<file path="src/rtl/instr_encoder_loader.sv">
// instr_encoder_loader: encodes one-hot op/register fields into instruction words and streams them into memory
module instr_encoder_loader #(
  parameter int ADDR_W = 8
) (
  input  logic              clk,
  input  logic              reset,
  input  logic              start,
  input  logic [ADDR_W-1:0] base_addr,
  input  logic [ADDR_W:0]   count,
  input  logic              in_valid,
  output logic              in_ready,
  input  logic [15:0]       op_sel,
  input  logic [3:0]        in_rd,
  input  logic [3:0]        in_rs1,
  input  logic [3:0]        in_rs2,
  input  logic              in_imm_en,
  input  logic [18:0]       in_imm,
  output logic              mem_we,
  output logic [ADDR_W-1:0] mem_addr,
  output logic [31:0]       mem_wdata,
  input  logic              mem_busy,
  output logic              busy,
  output logic              done,
  output logic              err_onehot,
  output logic              err_wrap,
  output logic [ADDR_W:0]   wr_count
);
  typedef enum logic [1:0] {IDLE, LOAD, FLUSH, DONE} state_t;
  state_t state, state_n;
  logic [ADDR_W-1:0] addr;
  logic [ADDR_W:0] remaining;
  logic [3:0] opcode;
  logic [31:0] word;
  logic onehot, xfer, good, wr_done, start_ok;
  assign wr_done  = mem_we && !mem_busy;
  assign in_ready = (state == LOAD) && (remaining != '0) && !(mem_we && mem_busy);
  assign xfer     = in_valid && in_ready;
  assign onehot   = (op_sel != '0) && ((op_sel & (op_sel - 16'd1)) == '0);
  assign good     = xfer && onehot;
  assign start_ok = (state == IDLE) && start;
  assign busy     = state != IDLE;
  assign done     = state == DONE;
  always_comb begin
    opcode = '0;
    for (int i = 0; i < 16; i++)
      if (op_sel[i]) opcode = 4'(i);
  end
  assign word = {opcode, in_imm_en, in_rd, in_rs1, in_imm_en ? in_imm : {in_rs2, 15'b0}};
  always_comb begin
    state_n = state == IDLE  ? (start ? (count == '0 ? DONE : LOAD) : IDLE) :
              state == LOAD  ? (good && remaining == (ADDR_W+1)'(1) ? FLUSH : LOAD) :
              state == FLUSH ? (wr_done ? DONE : FLUSH) : IDLE;
  end
  always_ff @(posedge clk or posedge reset) begin
    if (reset) state <= IDLE;
    else state <= state_n;
  end
  always_ff @(posedge clk or posedge reset) begin
    if (reset) begin
      addr       <= '0;
      remaining  <= '0;
      wr_count   <= '0;
      err_onehot <= 1'b0;
      err_wrap   <= 1'b0;
      mem_we     <= 1'b0;
      mem_addr   <= '0;
      mem_wdata  <= '0;
    end else begin
      if (start_ok) begin
        addr       <= base_addr;
        remaining  <= count;
        wr_count   <= '0;
        err_onehot <= 1'b0;
        err_wrap   <= 1'b0;
      end else begin
        if (wr_done) wr_count <= wr_count + (ADDR_W+1)'(1);
        if (xfer && !onehot) err_onehot <= 1'b1;
        if (good) begin
          remaining <= remaining - (ADDR_W+1)'(1);
          addr      <= addr + ADDR_W'(1);
          if (&addr) err_wrap <= 1'b1;
        end
      end
      // a completing write and a new transfer in the same cycle reload back-to-back
      if (good) begin
        mem_we    <= 1'b1;
        mem_addr  <= addr;
        mem_wdata <= word;
      end else if (wr_done) mem_we <= 1'b0;
    end
  end
endmodule

</file>
<file path="config.mk">
export PLATFORM = ihp-sg13g2
export DESIGN_NAME = instr_encoder_loader
export DESIGN_NICKNAME = d
export VERILOG_FILES = /design/src/rtl/instr_encoder_loader.sv
export SDC_FILE = /design/constraint.sdc
export NUM_CORES = 1
export LEC_CHECK = 0
export CAP_MARGIN = 20
export CORE_MARGIN = 18
export CORE_UTILIZATION = 60
export CTS_CLUSTER_SIZE = 6
export DETAILED_ROUTE_END_ITERATION = 10
export DONT_BUFFER_PORTS = 1
export GPL_ROUTABILITY_DRIVEN = 0
export PLACE_DENSITY = 0.81
export SLEW_MARGIN = 10
export SYNTH_ARGS = -nofsm -noshare
export SYNTH_HDL_FRONTEND = slang
export SYNTH_SLANG_ARGS = --single-unit
</file>
<file path="constraint.sdc">
create_clock -name clk -period 2.35 [get_ports clk]
set_input_delay 0.47 -clock clk [delete_from_list [all_inputs] [get_ports clk]]
set_output_delay 0.47 -clock clk [all_outputs]
set_load 0.03 [all_outputs]
</file>
# After elaboration in Yosys (flattened, before gate mapping)
# Cells that the tools add are included.
dict set report word_totals {
  in_bits 70
  out_inout_bits 55
  word_cells 80
  regBits 71
}
dict set report op_classes {
  bitwise 1
  n_eq_ne 4
  n_addsub 4
  mux 36
  n_reduce_logical 26
}
# op count
set ops {}
lappend ops {{4-bit two-way mux} 14}
lappend ops {{9-bit two-way mux} 4}
lappend ops {{19-bit two-way mux} 1}
lappend ops {{16-bit bitwise AND} 1}
lappend ops {{16-bit zero test} 1}
lappend ops {{8-bit two-way mux} 2}
lappend ops {{16-bit nonzero test} 1}
lappend ops {{16-bit by 1-bit subtractor with 16-bit output (second input constant)} 1}
lappend ops {{2-bit two-way mux} 6}
lappend ops {{2-bit nonzero test} 6}
lappend ops {{1-bit logical AND} 10}
lappend ops {{9-bit by 1-bit adder with 9-bit output (second input constant)} 1}
lappend ops {{9-bit by 1-bit equality test with 1-bit output (second input constant)} 1}
lappend ops {{9-bit zero test} 1}
lappend ops {{1-bit two-way mux} 9}
lappend ops {{9-bit nonzero test} 1}
lappend ops {{9-bit by 1-bit subtractor with 9-bit output (second input constant)} 1}
lappend ops {{8-bit by 1-bit adder with 8-bit output (second input constant)} 1}
lappend ops {{8-bit AND reduction} 1}
lappend ops {{2-bit equality test (second input constant)} 2}
lappend ops {{1-bit zero test} 3}
lappend ops {{2-bit by 1-bit equality test with 1-bit output (second input constant)} 1}
lappend ops {{2-bit zero test} 1}
lappend ops {{2-bit AND reduction} 1}

# Depth between registers and ports, before layout
# Gate-level depths: netlist of run 1.
dict set report depth {
  ltp_word 15
  depth_mapped 10
  ltp_nobuf 7
}

# Worst setup path after synthesis of run 1
# Ideal clock, no wire load.
dict set report synth_path {
  path_kind {input port to flip-flop}
  start {input port mem_busy}
  end {register mem_wdata[6]}
  path_stages 8
  n_path_buf 3
  setup_time_ns 0.128
  t_required_ns 2.222
  setup_slack_ns 0.545
  arrival_time_ns 1.677
  cell_sequence {a221oi_1 and2_1 and3_1 buf_1 buf_2 buf_2 nand3_1 o21ai_1}
}
dict set report synth_via {
  elab_chain_cells 5
}
# element line
set synth_lines {}
lappend synth_lines {{start: declaration} 21} ;# input logic mem_busy,
lappend synth_lines {{1-bit logical AND} 36} ;# assign in_ready = (state == LOAD) && (remaining != '0) && !(mem_we && mem_busy);
lappend synth_lines {{1-bit zero test} 36}
lappend synth_lines {{1-bit logical AND} 36}
lappend synth_lines {{1-bit logical AND} 37} ;# assign xfer = in_valid && in_ready;
lappend synth_lines {{1-bit logical AND} 39} ;# assign good = xfer && onehot;
lappend synth_lines {{end signal: assignment} 88} ;# mem_wdata <= word;
lappend synth_lines {{end: declaration} 20} ;# output logic [31:0] mem_wdata,
# No other way between the ends.
# A chain may end at the register's enable or synchronous reset.

# Final worst setup path of run 1
dict set report layout_path {
  start {input port op_sel[6]}
  end {register mem_wdata[17]}
}
dict set report layout_via {
  elab_chain_cells 5
  elab_cells_between_ends 6
  cone_classes {add/sub: 1; bitwise: 1; reduce/logical: 4}
}
# element line
set layout_lines {}
lappend layout_lines {{start: declaration} 12} ;# input logic [15:0] op_sel,
lappend layout_lines {{16-bit by 1-bit subtractor with 16-bit output} 38} ;# assign onehot = (op_sel != '0) && ((op_sel & (op_sel - 16'd1)) == '0);
lappend layout_lines {{16-bit bitwise AND} 38}
lappend layout_lines {{16-bit zero test} 38}
lappend layout_lines {{1-bit logical AND *} 38}
lappend layout_lines {{1-bit logical AND *} 39}
# Every way passes the cells marked *; elsewhere a longest branch is shown, timed or not.

==> summary.md, run 1 <==
| Metric | Value |
|---|---|
| Netlist cell types | 30 |
| Area Growth Syn to Fin | 7.83% |
| Core area | 10600 um2 |
| Unrepaired setup endpoints after global routing | no |
| Hold_buf cts | 0 |
| Slew HR | 0.866 |
| Mean Syn Cell Area | 17.1 um2 |
| Initial antenna violation count | 0 |
| Status | finished, violations left |
| F_max | 547 MHz |
| CP max-delay cell | a221oi_1 |
| Seq/Total Area, Yosys | 0.536 |
| Setup crit end kind | register |
| Hold Vio Cnt, Final | 0 |
| Maximum vdd ir drop | 3.07 mV |
| Synthesized area | 6480 um2 |
| Max-fanout violation count | 1 |
| DR vias/cell | 6.78 |
| Leakage power | 0.261 uW |
| Critical path arrival | 2030 ps |
| Post-route DRC | 0 |
| Actual slew at the worst max-slew pin | 335 ps |
| Max Cap Violations | 0 |
| CP peak stage delay | 310 ps |
| Synth area leaders | dfrbpq_1, mux2_1, o21ai_1 |
| Yosys synthesis warning count | 1 |
| Setup TNS | 0 ps |
| CTS max path bufs | 2 |
| First-pass GRT wire length | 20000 um |
| H-Tree Depth | 4 |
| Final ANT Viol Nets | 0 |
| DR WL/cell | 30.9 um |
| Hold Worst Slack | 230 ps |
| Setup Skew | 4.21 ps |
| P per Cell Area | 359 nW/um2 |
| Dpl hpwl | 10400 um |
| CP cell instances | nor4_2 -> nand4_1 -> a21o_1 -> a221oi_1 -> and2_1 -> buf_2 -> buf_1 -> nor2_1 -> a21oi_1 |
| Synth Net Count | 450 |
| Core Util, Final | 0.661 |
| Setup Buffers After CTS | 0 |
| Failing checks | max-fanout violations |
| Die Y | 140 um |
| Bufs and invs on worst path | 2 |
| Syn Inst Count | 380 |
| Die area | 19600 um2 |
| Count of pins over their slew limit | 0 |
| Max FO, Critical Path | 8 |
| Port bufs | 0 |
| Tapcell Cnt | 0 |
| Pin count of the biggest net entering global routing | 25 |
| Resized Gates After CTS | 0 |
| TritonCTS clock tree | done |
| Number of setup violations in the final report | 0 |
| Clk pin slew, worst setup/hold paths | 30 ps |
| CP Launch Type | primary input |
| Ant. Diodes | 0 |
| Power Total | 2510 uW |
| First-pass DRT Iterations | 4 |
| FP Rows | 27 |
| Fin crit period | 1830 ps |
| Total GRT Usage | 0.0919 |
| # IOs | 125 |
| Initial cell density of the core | 0.613 |
| Crit path required time | 2550 ps |
| Clock buffer count from CTS | 17 |
| Largest delay share family, worst path | simple AND/OR/NAND/NOR gates |
| Root Driver | buf_4 |
| Hold Crit Class | primary input to register |
| WS Path Type | primary input to register |
| Final worst slack | 520 ps |
| Die span in x | 140 um |
| Most instantiated library cell after synthesis | dfrbpq_1 |
| Share of cells above drive strength 1 | 0.0548 |
| Clk sink count | 71 |
| Cell type with the largest total area after synthesis | dfrbpq_1 |
| Pre-CTS setup slack | 179 ps |
| Number of global-route vias before repair | 2813 |
| #FFs+latches synth | 71 |
| Clk Latency, worst-skew pair | 330 ps |
| Total global routing overflow | 0 |
| Share of the cycle needed by the critical path after routing | 0.779 |
| Nets@finish | 483 |
| Fillers | 513 |
| Routed via count | 2849 |
| Routed wire length | 13000 um |
| DRT iter0 DRCs | 196 |
| Top_reg_cell synth | dfrbpq_1 |
| Top post-synthesis cells by count | dfrbpq_1, inv_1, nor2_1 |
| Synth top area share | 0.536 |
where the power goes:
group | internal [uW] | switching [uW]
Sequential | 1590 | 13.1
Combinational | 22.9 | 37.3
Clock | 524 | 329
path summary, 6_finish.rpt:
| kind | startpoint | depth (start not counted) | slack (ps) | to |
|---|---|---|---|---|
| max in group asynchronous | reset | 3 | 1430 | mem_wdata[22]$_DFFE_PP0P_ |
| min reg2reg | addr[3]$_DFFE_PP0P_ | 2 | 320 | addr[3]$_DFFE_PP0P_ |
| min in group asynchronous | reset | 1 | 380 | wr_count[0]$_DFFE_PP0P_ |
| max reg2reg | remaining[2]$_DFFE_PP0P_ | 8 | 570 | mem_wdata[19]$_DFFE_PP0P_ |
| max | op_sel[6] | 9 | 520 | mem_wdata[17]$_DFFE_PP0P_ |
| min | count[7] | 2 | 230 | remaining[7]$_DFFE_PP0P_ |
placed cells by master (no fill, tap or decap), types with 9 or more instances in the layout:
master / Yosys / final
a21oi_1: 25 / 25
nor2_1: 39 / 39
dfrbpq_1: 71 / 71
buf_1: 8 / 30
inv_1: 39 / 48
nand2_1: 15 / 15
nor3_1: 9 / 9
a221oi_1: 11 / 11
buf_8: 1 / 16
o21ai_1: 34 / 34
nand3_1: 25 / 25
mux2_1: 18 / 18
worst register-to-register path: stages (launching register included):
cell and delay, ps:
dfrbpq_1 230, or4_1 150, nor3_2 70, a221oi_1 180, and2_1 200, and3_1 270, buf_2 180, buf_1 200
mux2_1 200
routing by layer:
metal,vias to the layer above,GRT usage,wire length (um)
Metal1,1456,-,-
Metal2,1306,0.246,7120
Metal3,87,0.132,5340
Metal4,0,0.00407,508
Metal5,-,0,0
kinds of logic after synthesis:
family                 Yosys count  synth area share
AO/OA/AOI/OAI                   82             0.129
XOR/XNOR                        13            0.0291
buffers and inverters           57            0.0588
flip-flops                      71             0.536
multiplexers                    18            0.0504
AND/OR/NAND/NOR                139             0.197
stage by stage:
step	cells	area, um2
after detailed placement	394	6550
after floorplan	380	6480
after CTS	420	6990
final	420	6990
after global placement	394	6550
after global routing	420	6990
sequential cells by signal, summed over array words and instances (netlist names):
register / cells
mem_wdata: 32
remaining: 9
wr_count: 9
addr: 8
mem_addr: 8
state: 2
err_onehot: 1
err_wrap: 1
mem_we: 1
cell type report:
class                   count  area [um2]  area share
multi-input cells         252        2630       0.375
flip-flops and latches     71        3480       0.497
repair buffers             32         236      0.0337
inverters                  39         212      0.0304
clock buffers              17         392      0.0560
clock inverters             9        49.0     0.00701
Power figures use the tool's default switching activity.
==> run 2: changes to the inputs <==
clock period = 1.89 ns   (was 2.35 ns; I/O delays follow)
==> run 2 against run 1 <==
The run still ends with max-fanout violations unresolved. Total power increased by 24%. Critical endpoint is now remaining[5]$_DFFE_PP0P_. Critical path type is now register to register. Highest routed layer is now Metal5. Count of clock-buffer cells in the layout unchanged. Combinational power increased by 28%. Clock skew about the same. Largest cell class unchanged. Cell count increased by 1.4%. Worst setup slack got worse by 330 ps. Final area increased by 1.7%. Largest power group unchanged. Register-to-register slack got worse by 380 ps.
==> summary.md, run 2 (synthesis gave the netlist of run 1 again) <==
| Metric | Value |
|---|---|
| Status | finished, violations left (unchanged) |
| Failing checks | max-fanout violations (unchanged) |
| Share of the cycle needed by the critical path after routing | 0.902 |
| Psw | 467 uW (was 380 uW) |
| Leakage power | 0.260 uW (was 0.261 uW) |
| DR vias/cell | 6.93 (was 6.78) |
| Critical path arrival | 1880 ps (was 2030 ps) |
| Core area | 10600 um2 (unchanged) |
| Regs by FF count | mem_wdata: 32 flops, remaining: 9 flops, wr_count: 9 flops (unchanged) |
| Unrepaired setup endpoints after global routing | no (unchanged) |
| Setup crit end kind | register (unchanged) |
| Root Driver | buf_4 (unchanged) |
| Commonest non-fill, non-tap cells in the layout | dfrbpq_1, inv_1, nor2_1 (unchanged) |
| Max-fanout violation count | 1 (unchanged) |
| CP cell instances | or4_1 -> nor3_2 -> a221oi_1 -> and2_1 -> buf_1 -> a21o_1 -> o21ai_1 -> a221oi_1 (was nor4_2 -> nand4_1 -> a21o_1 -> a221oi_1 -> and2_1 -> buf_2 -> buf_1 -> nor2_1 -> a21oi_1) |
| Setup Skew | 3.98 ps (was 4.21 ps) |
| DP Cell Count | 400 (was 394) |
| Seq pwr share | 0.637 (was 0.636) |
| Max FO, Critical Path | 8 (unchanged) |
| Crit path required time | 2070 ps (was 2550 ps) |
| Core Util, Final | 0.672 (was 0.661) |
| CP Launch Type | register (was primary input) |
| Setup TNS | 0 ps (unchanged) |
| Clock power frac | 0.338 (was 0.340) |
| Fillers | 500 (was 513) |
| Design Area, Final | 7110 um2 (was 6990 um2) |
| CP max-delay cell | a21o_1 (was a221oi_1) |
| Pre-CTS setup slack | 23.8 ps (was 179 ps) |
| Int Pwr | 2650 uW (was 2130 uW) |
| First-pass GRT wire length | 20000 um (about the same) |
| Actual slew at the worst max-slew pin | 296 ps (was 335 ps) |
| Number of global-route vias before repair | 2911 (was 2813) |
| Clk Latency, worst-skew pair | 330 ps (about the same) |
| Pin count of the biggest net entering global routing | 25 (unchanged) |
| Routed wire length | 13000 um (about the same) |
| CTS max path bufs | 2 (unchanged) |
| Most common cell after layout, fill and taps aside | dfrbpq_1 (unchanged) |
| DR WL/cell | 30.6 um (was 30.9 um) |
| Sw frac | 0.150 (was 0.151) |
| Clk pin slew, worst setup/hold paths | 30 ps (about the same) |
| # IOs | 125 (unchanged) |
| Hold Crit Class | primary input to register (unchanged) |
| Die area | 19600 um2 (unchanged) |
| Die Y | 140 um (unchanged) |
| Metal3 usage | 0.135 (was 0.132) |
| Metal4 WL | 667 um (was 508 um) |
| Count of pins over their slew limit | 0 (unchanged) |
| Layout Cells excl Fill | 426 (was 420) |
| Slew HR | 0.882 (was 0.866) |
| Most flop-heavy register | mem_wdata (unchanged) |
| Total GRT Usage | 0.0920 (was 0.0919) |
| Dpl hpwl | 10500 um (was 10400 um) |
| Fin crit period | 1700 ps |
| Tapcell Cnt | 0 (unchanged) |
| Placed inst area | 6670 um2 (was 6550 um2) |
| First-pass DRT Iterations | 4 (unchanged) |
| WL Metal3 | 5470 um (was 5340 um) |
| Maximum vdd ir drop | 3.61 mV (was 3.07 mV) |
| FP Rows | 27 (unchanged) |
| Area Growth Syn to Fin | 9.63% (was 7.83%) |
| Number of setup violations in the final report | 0 (unchanged) |
| Resized Gates After CTS | 0 (unchanged) |
| Total global routing overflow | 0 (unchanged) |
| Combinational Power Share | 0.025 (was 0.024) |
| CP dominant cell by count | a221oi_1 |
| WS Path Type | register to register (was primary input to register) |
| P per Cell Area | 439 nW/um2 (was 359 nW/um2) |
| GR Util Metal4 | 0.00814 (was 0.00407) |
| TritonCTS clock tree | done (unchanged) |
| Port bufs | 0 (unchanged) |
| Routed via count | 2952 (was 2849) |
| Hold Vio Cnt, Final | 0 (unchanged) |
| GR Metal2 Demand/Resource | 0.238 (was 0.246) |
| DRT iter0 DRCs | 224 (was 196) |
| Share of cells above drive strength 1 | 0.0751 (was 0.0548) |
| Initial antenna violation count | 0 (unchanged) |
| Ant. Diodes | 0 (unchanged) |
| Final worst slack | 186 ps (was 520 ps) |
| Wl on Metal2 | 6880 um (was 7120 um) |
| Final ANT Viol Nets | 0 (unchanged) |
| Layer carrying the most global-route usage | Metal2 (unchanged) |
| Max Cap Violations | 0 (unchanged) |
| CP peak stage delay | 240 ps (was 310 ps) |
| Clk sink count | 71 (unchanged) |
| Max FFs per register | 32 (unchanged) |
| Hold_buf cts | 0 (unchanged) |
| Nets@finish | 489 (was 483) |
| Clock buffer count from CTS | 17 (unchanged) |
| Initial cell density of the core | 0.613 (unchanged) |
| Die span in x | 140 um (unchanged) |
| Setup Buffers After CTS | 0 (unchanged) |
| H-Tree Depth | 4 (unchanged) |
| Post-route DRC | 0 (unchanged) |
| F_max | 587 MHz |
[run 2: area by class of cell]
type,instances,area (um2),share of cell area
clock buffers,17,392,0.0551
inverters,39,212,0.0299
flip-flops and latches,71,3480,0.489
clock inverters,9,49.0,0.00689
repair buffers,38,352,0.0495
multi-input cells,252,2630,0.369
[run 2: stage by stage]
step | total power, uW | hold WS, ps
2_1_floorplan | 2070 | 276
3_3_place_gp | 2080 | 300
3_5_place_dp | 2080 | 304
4_1_cts | 3140 | 133
5_1_grt | 3220 | 120
6_report | 3120 | 145
[run 2: worst paths after layout]
kind	from	to	slack, ps	cells after the start
min in group asynchronous	reset	wr_count[2]$_DFFE_PP0P_	370	1
hold reg to reg	addr[3]$_DFFE_PP0P_	addr[3]$_DFFE_PP0P_	310	2
max in group asynchronous	reset	mem_wdata[29]$_DFFE_PP0P_	1020	3
setup / recovery	remaining[2]$_DFFE_PP0P_	remaining[5]$_DFFE_PP0P_	190	8
hold / removal	count[4]	remaining[4]$_DFFE_PP0P_	150	2
setup reg to reg	remaining[2]$_DFFE_PP0P_	remaining[5]$_DFFE_PP0P_	190	8
[run 2: worst max-delay path, delay by kind of cell, from the launching register on]
kind	cells	cell delay [ps]
and+or+nand+nor	3	430
AOI/OAI and AO/OA	4	740
DFF	1	230
buffers and inverters	1	160
[run 2: metal layers]
metal,vias up,part of all wire
Metal1,1463,-
Metal3,115,0.42
Metal5,-,0.0011
Metal2,1369,0.53
Metal4,5,0.051
[run 2: power by group through the flow]
| stage | clock, uW | sequential (uW) | combinational (uW) |
|---|---|---|---|
| 2_1_floorplan | 0 | 2010 | 61.8 |
| 3_3_place_gp | 0 | 2010 | 73.2 |
| 3_5_place_dp | 0 | 2010 | 76.3 |
| 4_1_cts | 1070 | 1990 | 77.3 |
| 5_1_grt | 1140 | 1990 | 87.0 |
| 6_report | 1050 | 1990 | 77.2 |
==> run 3: changes to the inputs <==
REMOVE_ABC_BUFFERS = 1   (was unset)
==> run 3 against run 2 <==
The run still ends with max-fanout violations unresolved. Hold slack worse by 4.7 ps. Total power rose by 0.70%. Cell count rose by 0.23%. Highest routed layer is now Metal4. Sequential power barely moved. First-iteration DRC count decreased by 8.9%. Clock power is essentially flat. Die area stayed put. Routed wire length rose by 0.87%. Count of clock-buffer cells in the layout unchanged.
==> summary.md, run 3 (synthesis gave the netlist of run 1 again) <==
| Metric | Value |
|---|---|
| R2R Setup Slk | 210 ps (was 190 ps) |
| Hold Crit Class | primary input to register (unchanged) |
| Commonest non-fill, non-tap cells in the layout | dfrbpq_1, inv_1, nor2_1 (unchanged) |
| Crit path required time | 2090 ps (was 2070 ps) |
| RR Startpoint | remaining[2]$_DFFE_PP0P_ (unchanged) |
| Total GRT Usage | 0.0931 (was 0.0920) |
| Slew HR | 0.879 (was 0.882) |
| Fin crit period | 1680 ps (was 1700 ps) |
| Worst Hold Path Cells | 2 (unchanged) |
| Worst R2R Path Depth | 9 (was 8) |
| Nets@finish | 490 (was 489) |
| DR WL/cell | 30.8 um (was 30.6 um) |
| Status | finished, violations left (unchanged) |
| Most common cell after layout, fill and taps aside | dfrbpq_1 (unchanged) |
| Clk Latency, worst-skew pair | 330 ps (about the same) |
| DR vias/cell | 6.80 (was 6.93) |
| Core area | 10600 um2 (unchanged) |
| # IOs | 125 (unchanged) |
| First-pass GRT wire length | 20000 um (unchanged) |
| Hold_buf cts | 0 (unchanged) |
| Post-route DRC | 0 (unchanged) |
| Share of the cycle needed by the critical path after routing | 0.890 (was 0.902) |
| Footprint of the multi-input gates | 2630 um2 (unchanged) |
| Share of cells above drive strength 1 | 0.0679 (was 0.0751) |
| Setup TNS | 0 ps (unchanged) |
| Clock buffer count from CTS | 17 (unchanged) |
| Total global routing overflow | 0 (unchanged) |
| Routed via count | 2904 (was 2952) |
| Count of pins over their slew limit | 0 (unchanged) |
| Failing checks | max-fanout violations (unchanged) |
| F_max | 595 MHz (was 587 MHz) |
| Die Y | 140 um (unchanged) |
| Die span in x | 140 um (unchanged) |
| Die area | 19600 um2 (unchanged) |
| Hold Vio Cnt, Final | 0 (unchanged) |
| Setup Skew | 2.72 ps (was 3.98 ps) |
| Fillers | 520 (was 500) |
| Reg2reg end | mem_wdata[11]$_DFFE_PP0P_ (was remaining[5]$_DFFE_PP0P_) |
| Max-fanout violation count | 1 (unchanged) |
| Regs by FF count | mem_wdata: 32 flops, remaining: 9 flops, wr_count: 9 flops (unchanged) |
| H-Tree Depth | 4 (unchanged) |
| Tapcell Cnt | 0 (unchanged) |
| Max Cap Violations | 0 (unchanged) |
| Actual slew at the worst max-slew pin | 303 ps (was 296 ps) |
| Port bufs | 0 (unchanged) |
| Clk pin slew, worst setup/hold paths | 30 ps (about the same) |
| Hold Path End | remaining[8]$_DFFE_PP0P_ (was remaining[4]$_DFFE_PP0P_) |
| Core Util, Final | 0.669 (was 0.672) |
| P per Cell Area | 444 nW/um2 (was 439 nW/um2) |
| Root Driver | buf_4 (unchanged) |
| Max FO, Critical Path | 8 (unchanged) |
| DRT iter0 DRCs | 204 (was 224) |
| First-pass DRT Iterations | 4 (unchanged) |
| Resized Gates After CTS | 0 (unchanged) |
| DP Cell Count | 401 (was 400) |
| Clk sink count | 71 (unchanged) |
| TritonCTS clock tree | done (unchanged) |
| Initial cell density of the core | 0.613 (unchanged) |
| Pin count of the biggest net entering global routing | 25 (unchanged) |
| Setup Buffers After CTS | 0 (unchanged) |
| CP Launch Type | register (unchanged) |
| Most flop-heavy register | mem_wdata (unchanged) |
| Number of setup violations in the final report | 0 (unchanged) |
| Hold Worst Slack | 141 ps (was 145 ps) |
| Setup crit end kind | register (unchanged) |
| Sequential cell area | 3480 um2 (unchanged) |
| Leakage power | 0.256 uW (was 0.260 uW) |
| Final ANT Viol Nets | 0 (unchanged) |
| Max FFs per register | 32 (unchanged) |
| Maximum vdd ir drop | 3.58 mV (was 3.61 mV) |
| WS Path Type | register to register (unchanged) |
| Dpl hpwl | 10600 um (was 10500 um) |
| Layout Cells excl Fill | 427 (was 426) |
| Worst hold start | count[8] (was count[4]) |
| Unrepaired setup endpoints after global routing | no (unchanged) |
| FP Rows | 27 (unchanged) |
| Critical path arrival | 1880 ps (about the same) |
| Number of global-route vias before repair | 2873 (was 2911) |
| Area Growth Syn to Fin | 9.09% (was 9.63%) |
| Initial antenna violation count | 0 (unchanged) |
| CTS max path bufs | 2 (unchanged) |
| Ant. Diodes | 0 (unchanged) |
| Routed wire length | 13200 um (was 13000 um) |
-- run 3: cell types whose count changed in the layout (fill, tap and decap cells not counted) --
cell	change
and3_1	+1
buf_8	-3
buf_1	+3
and3_2	-1
buf_4	+1
-- run 3: cell type report --
class                   count  area share
flip-flops and latches     71       0.492
repair buffers             39      0.0449
clock buffers              17      0.0554
clock inverters             9     0.00692
inverters                  39      0.0300
multi-input cells         252       0.371
-- run 3: stage by stage --
step | setup slack [ps] | total power [uW] | instance area, um2
after CTS | 209 | 3150 | 7070
final | 208 | 3140 | 7070
after floorplan | -316 | 2060 | 6320
after global placement | 112 | 2080 | 6630
after detailed placement | 4.82 | 2080 | 6630
after global routing | 18.9 | 3240 | 7070
-- run 3: critical path: stages (launching register included) --
cell and delay [ps]:
dfrbpq_1 220, or4_1 250, nor3_2 180, a221oi_1 130
and2_1 170, buf_2 150, and2_1 100, buf_2 110
buf_2 130, o21ai_1 110
-- run 3: metal layers --
| layer | routed length [um] | global-route usage | part of all wire |
|---|---|---|---|
| Metal3 | 5290 | 0.131 | 0.40 |
| Metal2 | 7330 | 0.255 | 0.56 |
| Metal5 | 0 | 0 | 0 |
| Metal4 | 531 | 0.00287 | 0.040 |
-- run 3: report_power, final --
group	internal, uW	total (uW)	switching [uW]
combinational	29.0	75.9	46.9
sequential	1970	1990	16.0
clock	652	1080	426
-- run 3: worst max path at each step --
stage                                  start                        end  slack [ps]  cells past startpoint
floorplan                          op_sel[6]       err_wrap$_DFFE_PP0P_        -320                      7
global placement                   op_sel[6]   mem_wdata[0]$_DFFE_PP0P_         110                      9
detailed placement                 op_sel[6]       err_wrap$_DFFE_PP0P_           5                      9
CTS                 remaining[2]$_DFFE_PP0P_  mem_wdata[11]$_DFFE_PP0P_         210                      9
global route        remaining[2]$_DFFE_PP0P_  mem_wdata[11]$_DFFE_PP0P_          20                      9
finish              remaining[2]$_DFFE_PP0P_  mem_wdata[11]$_DFFE_PP0P_         210                      9
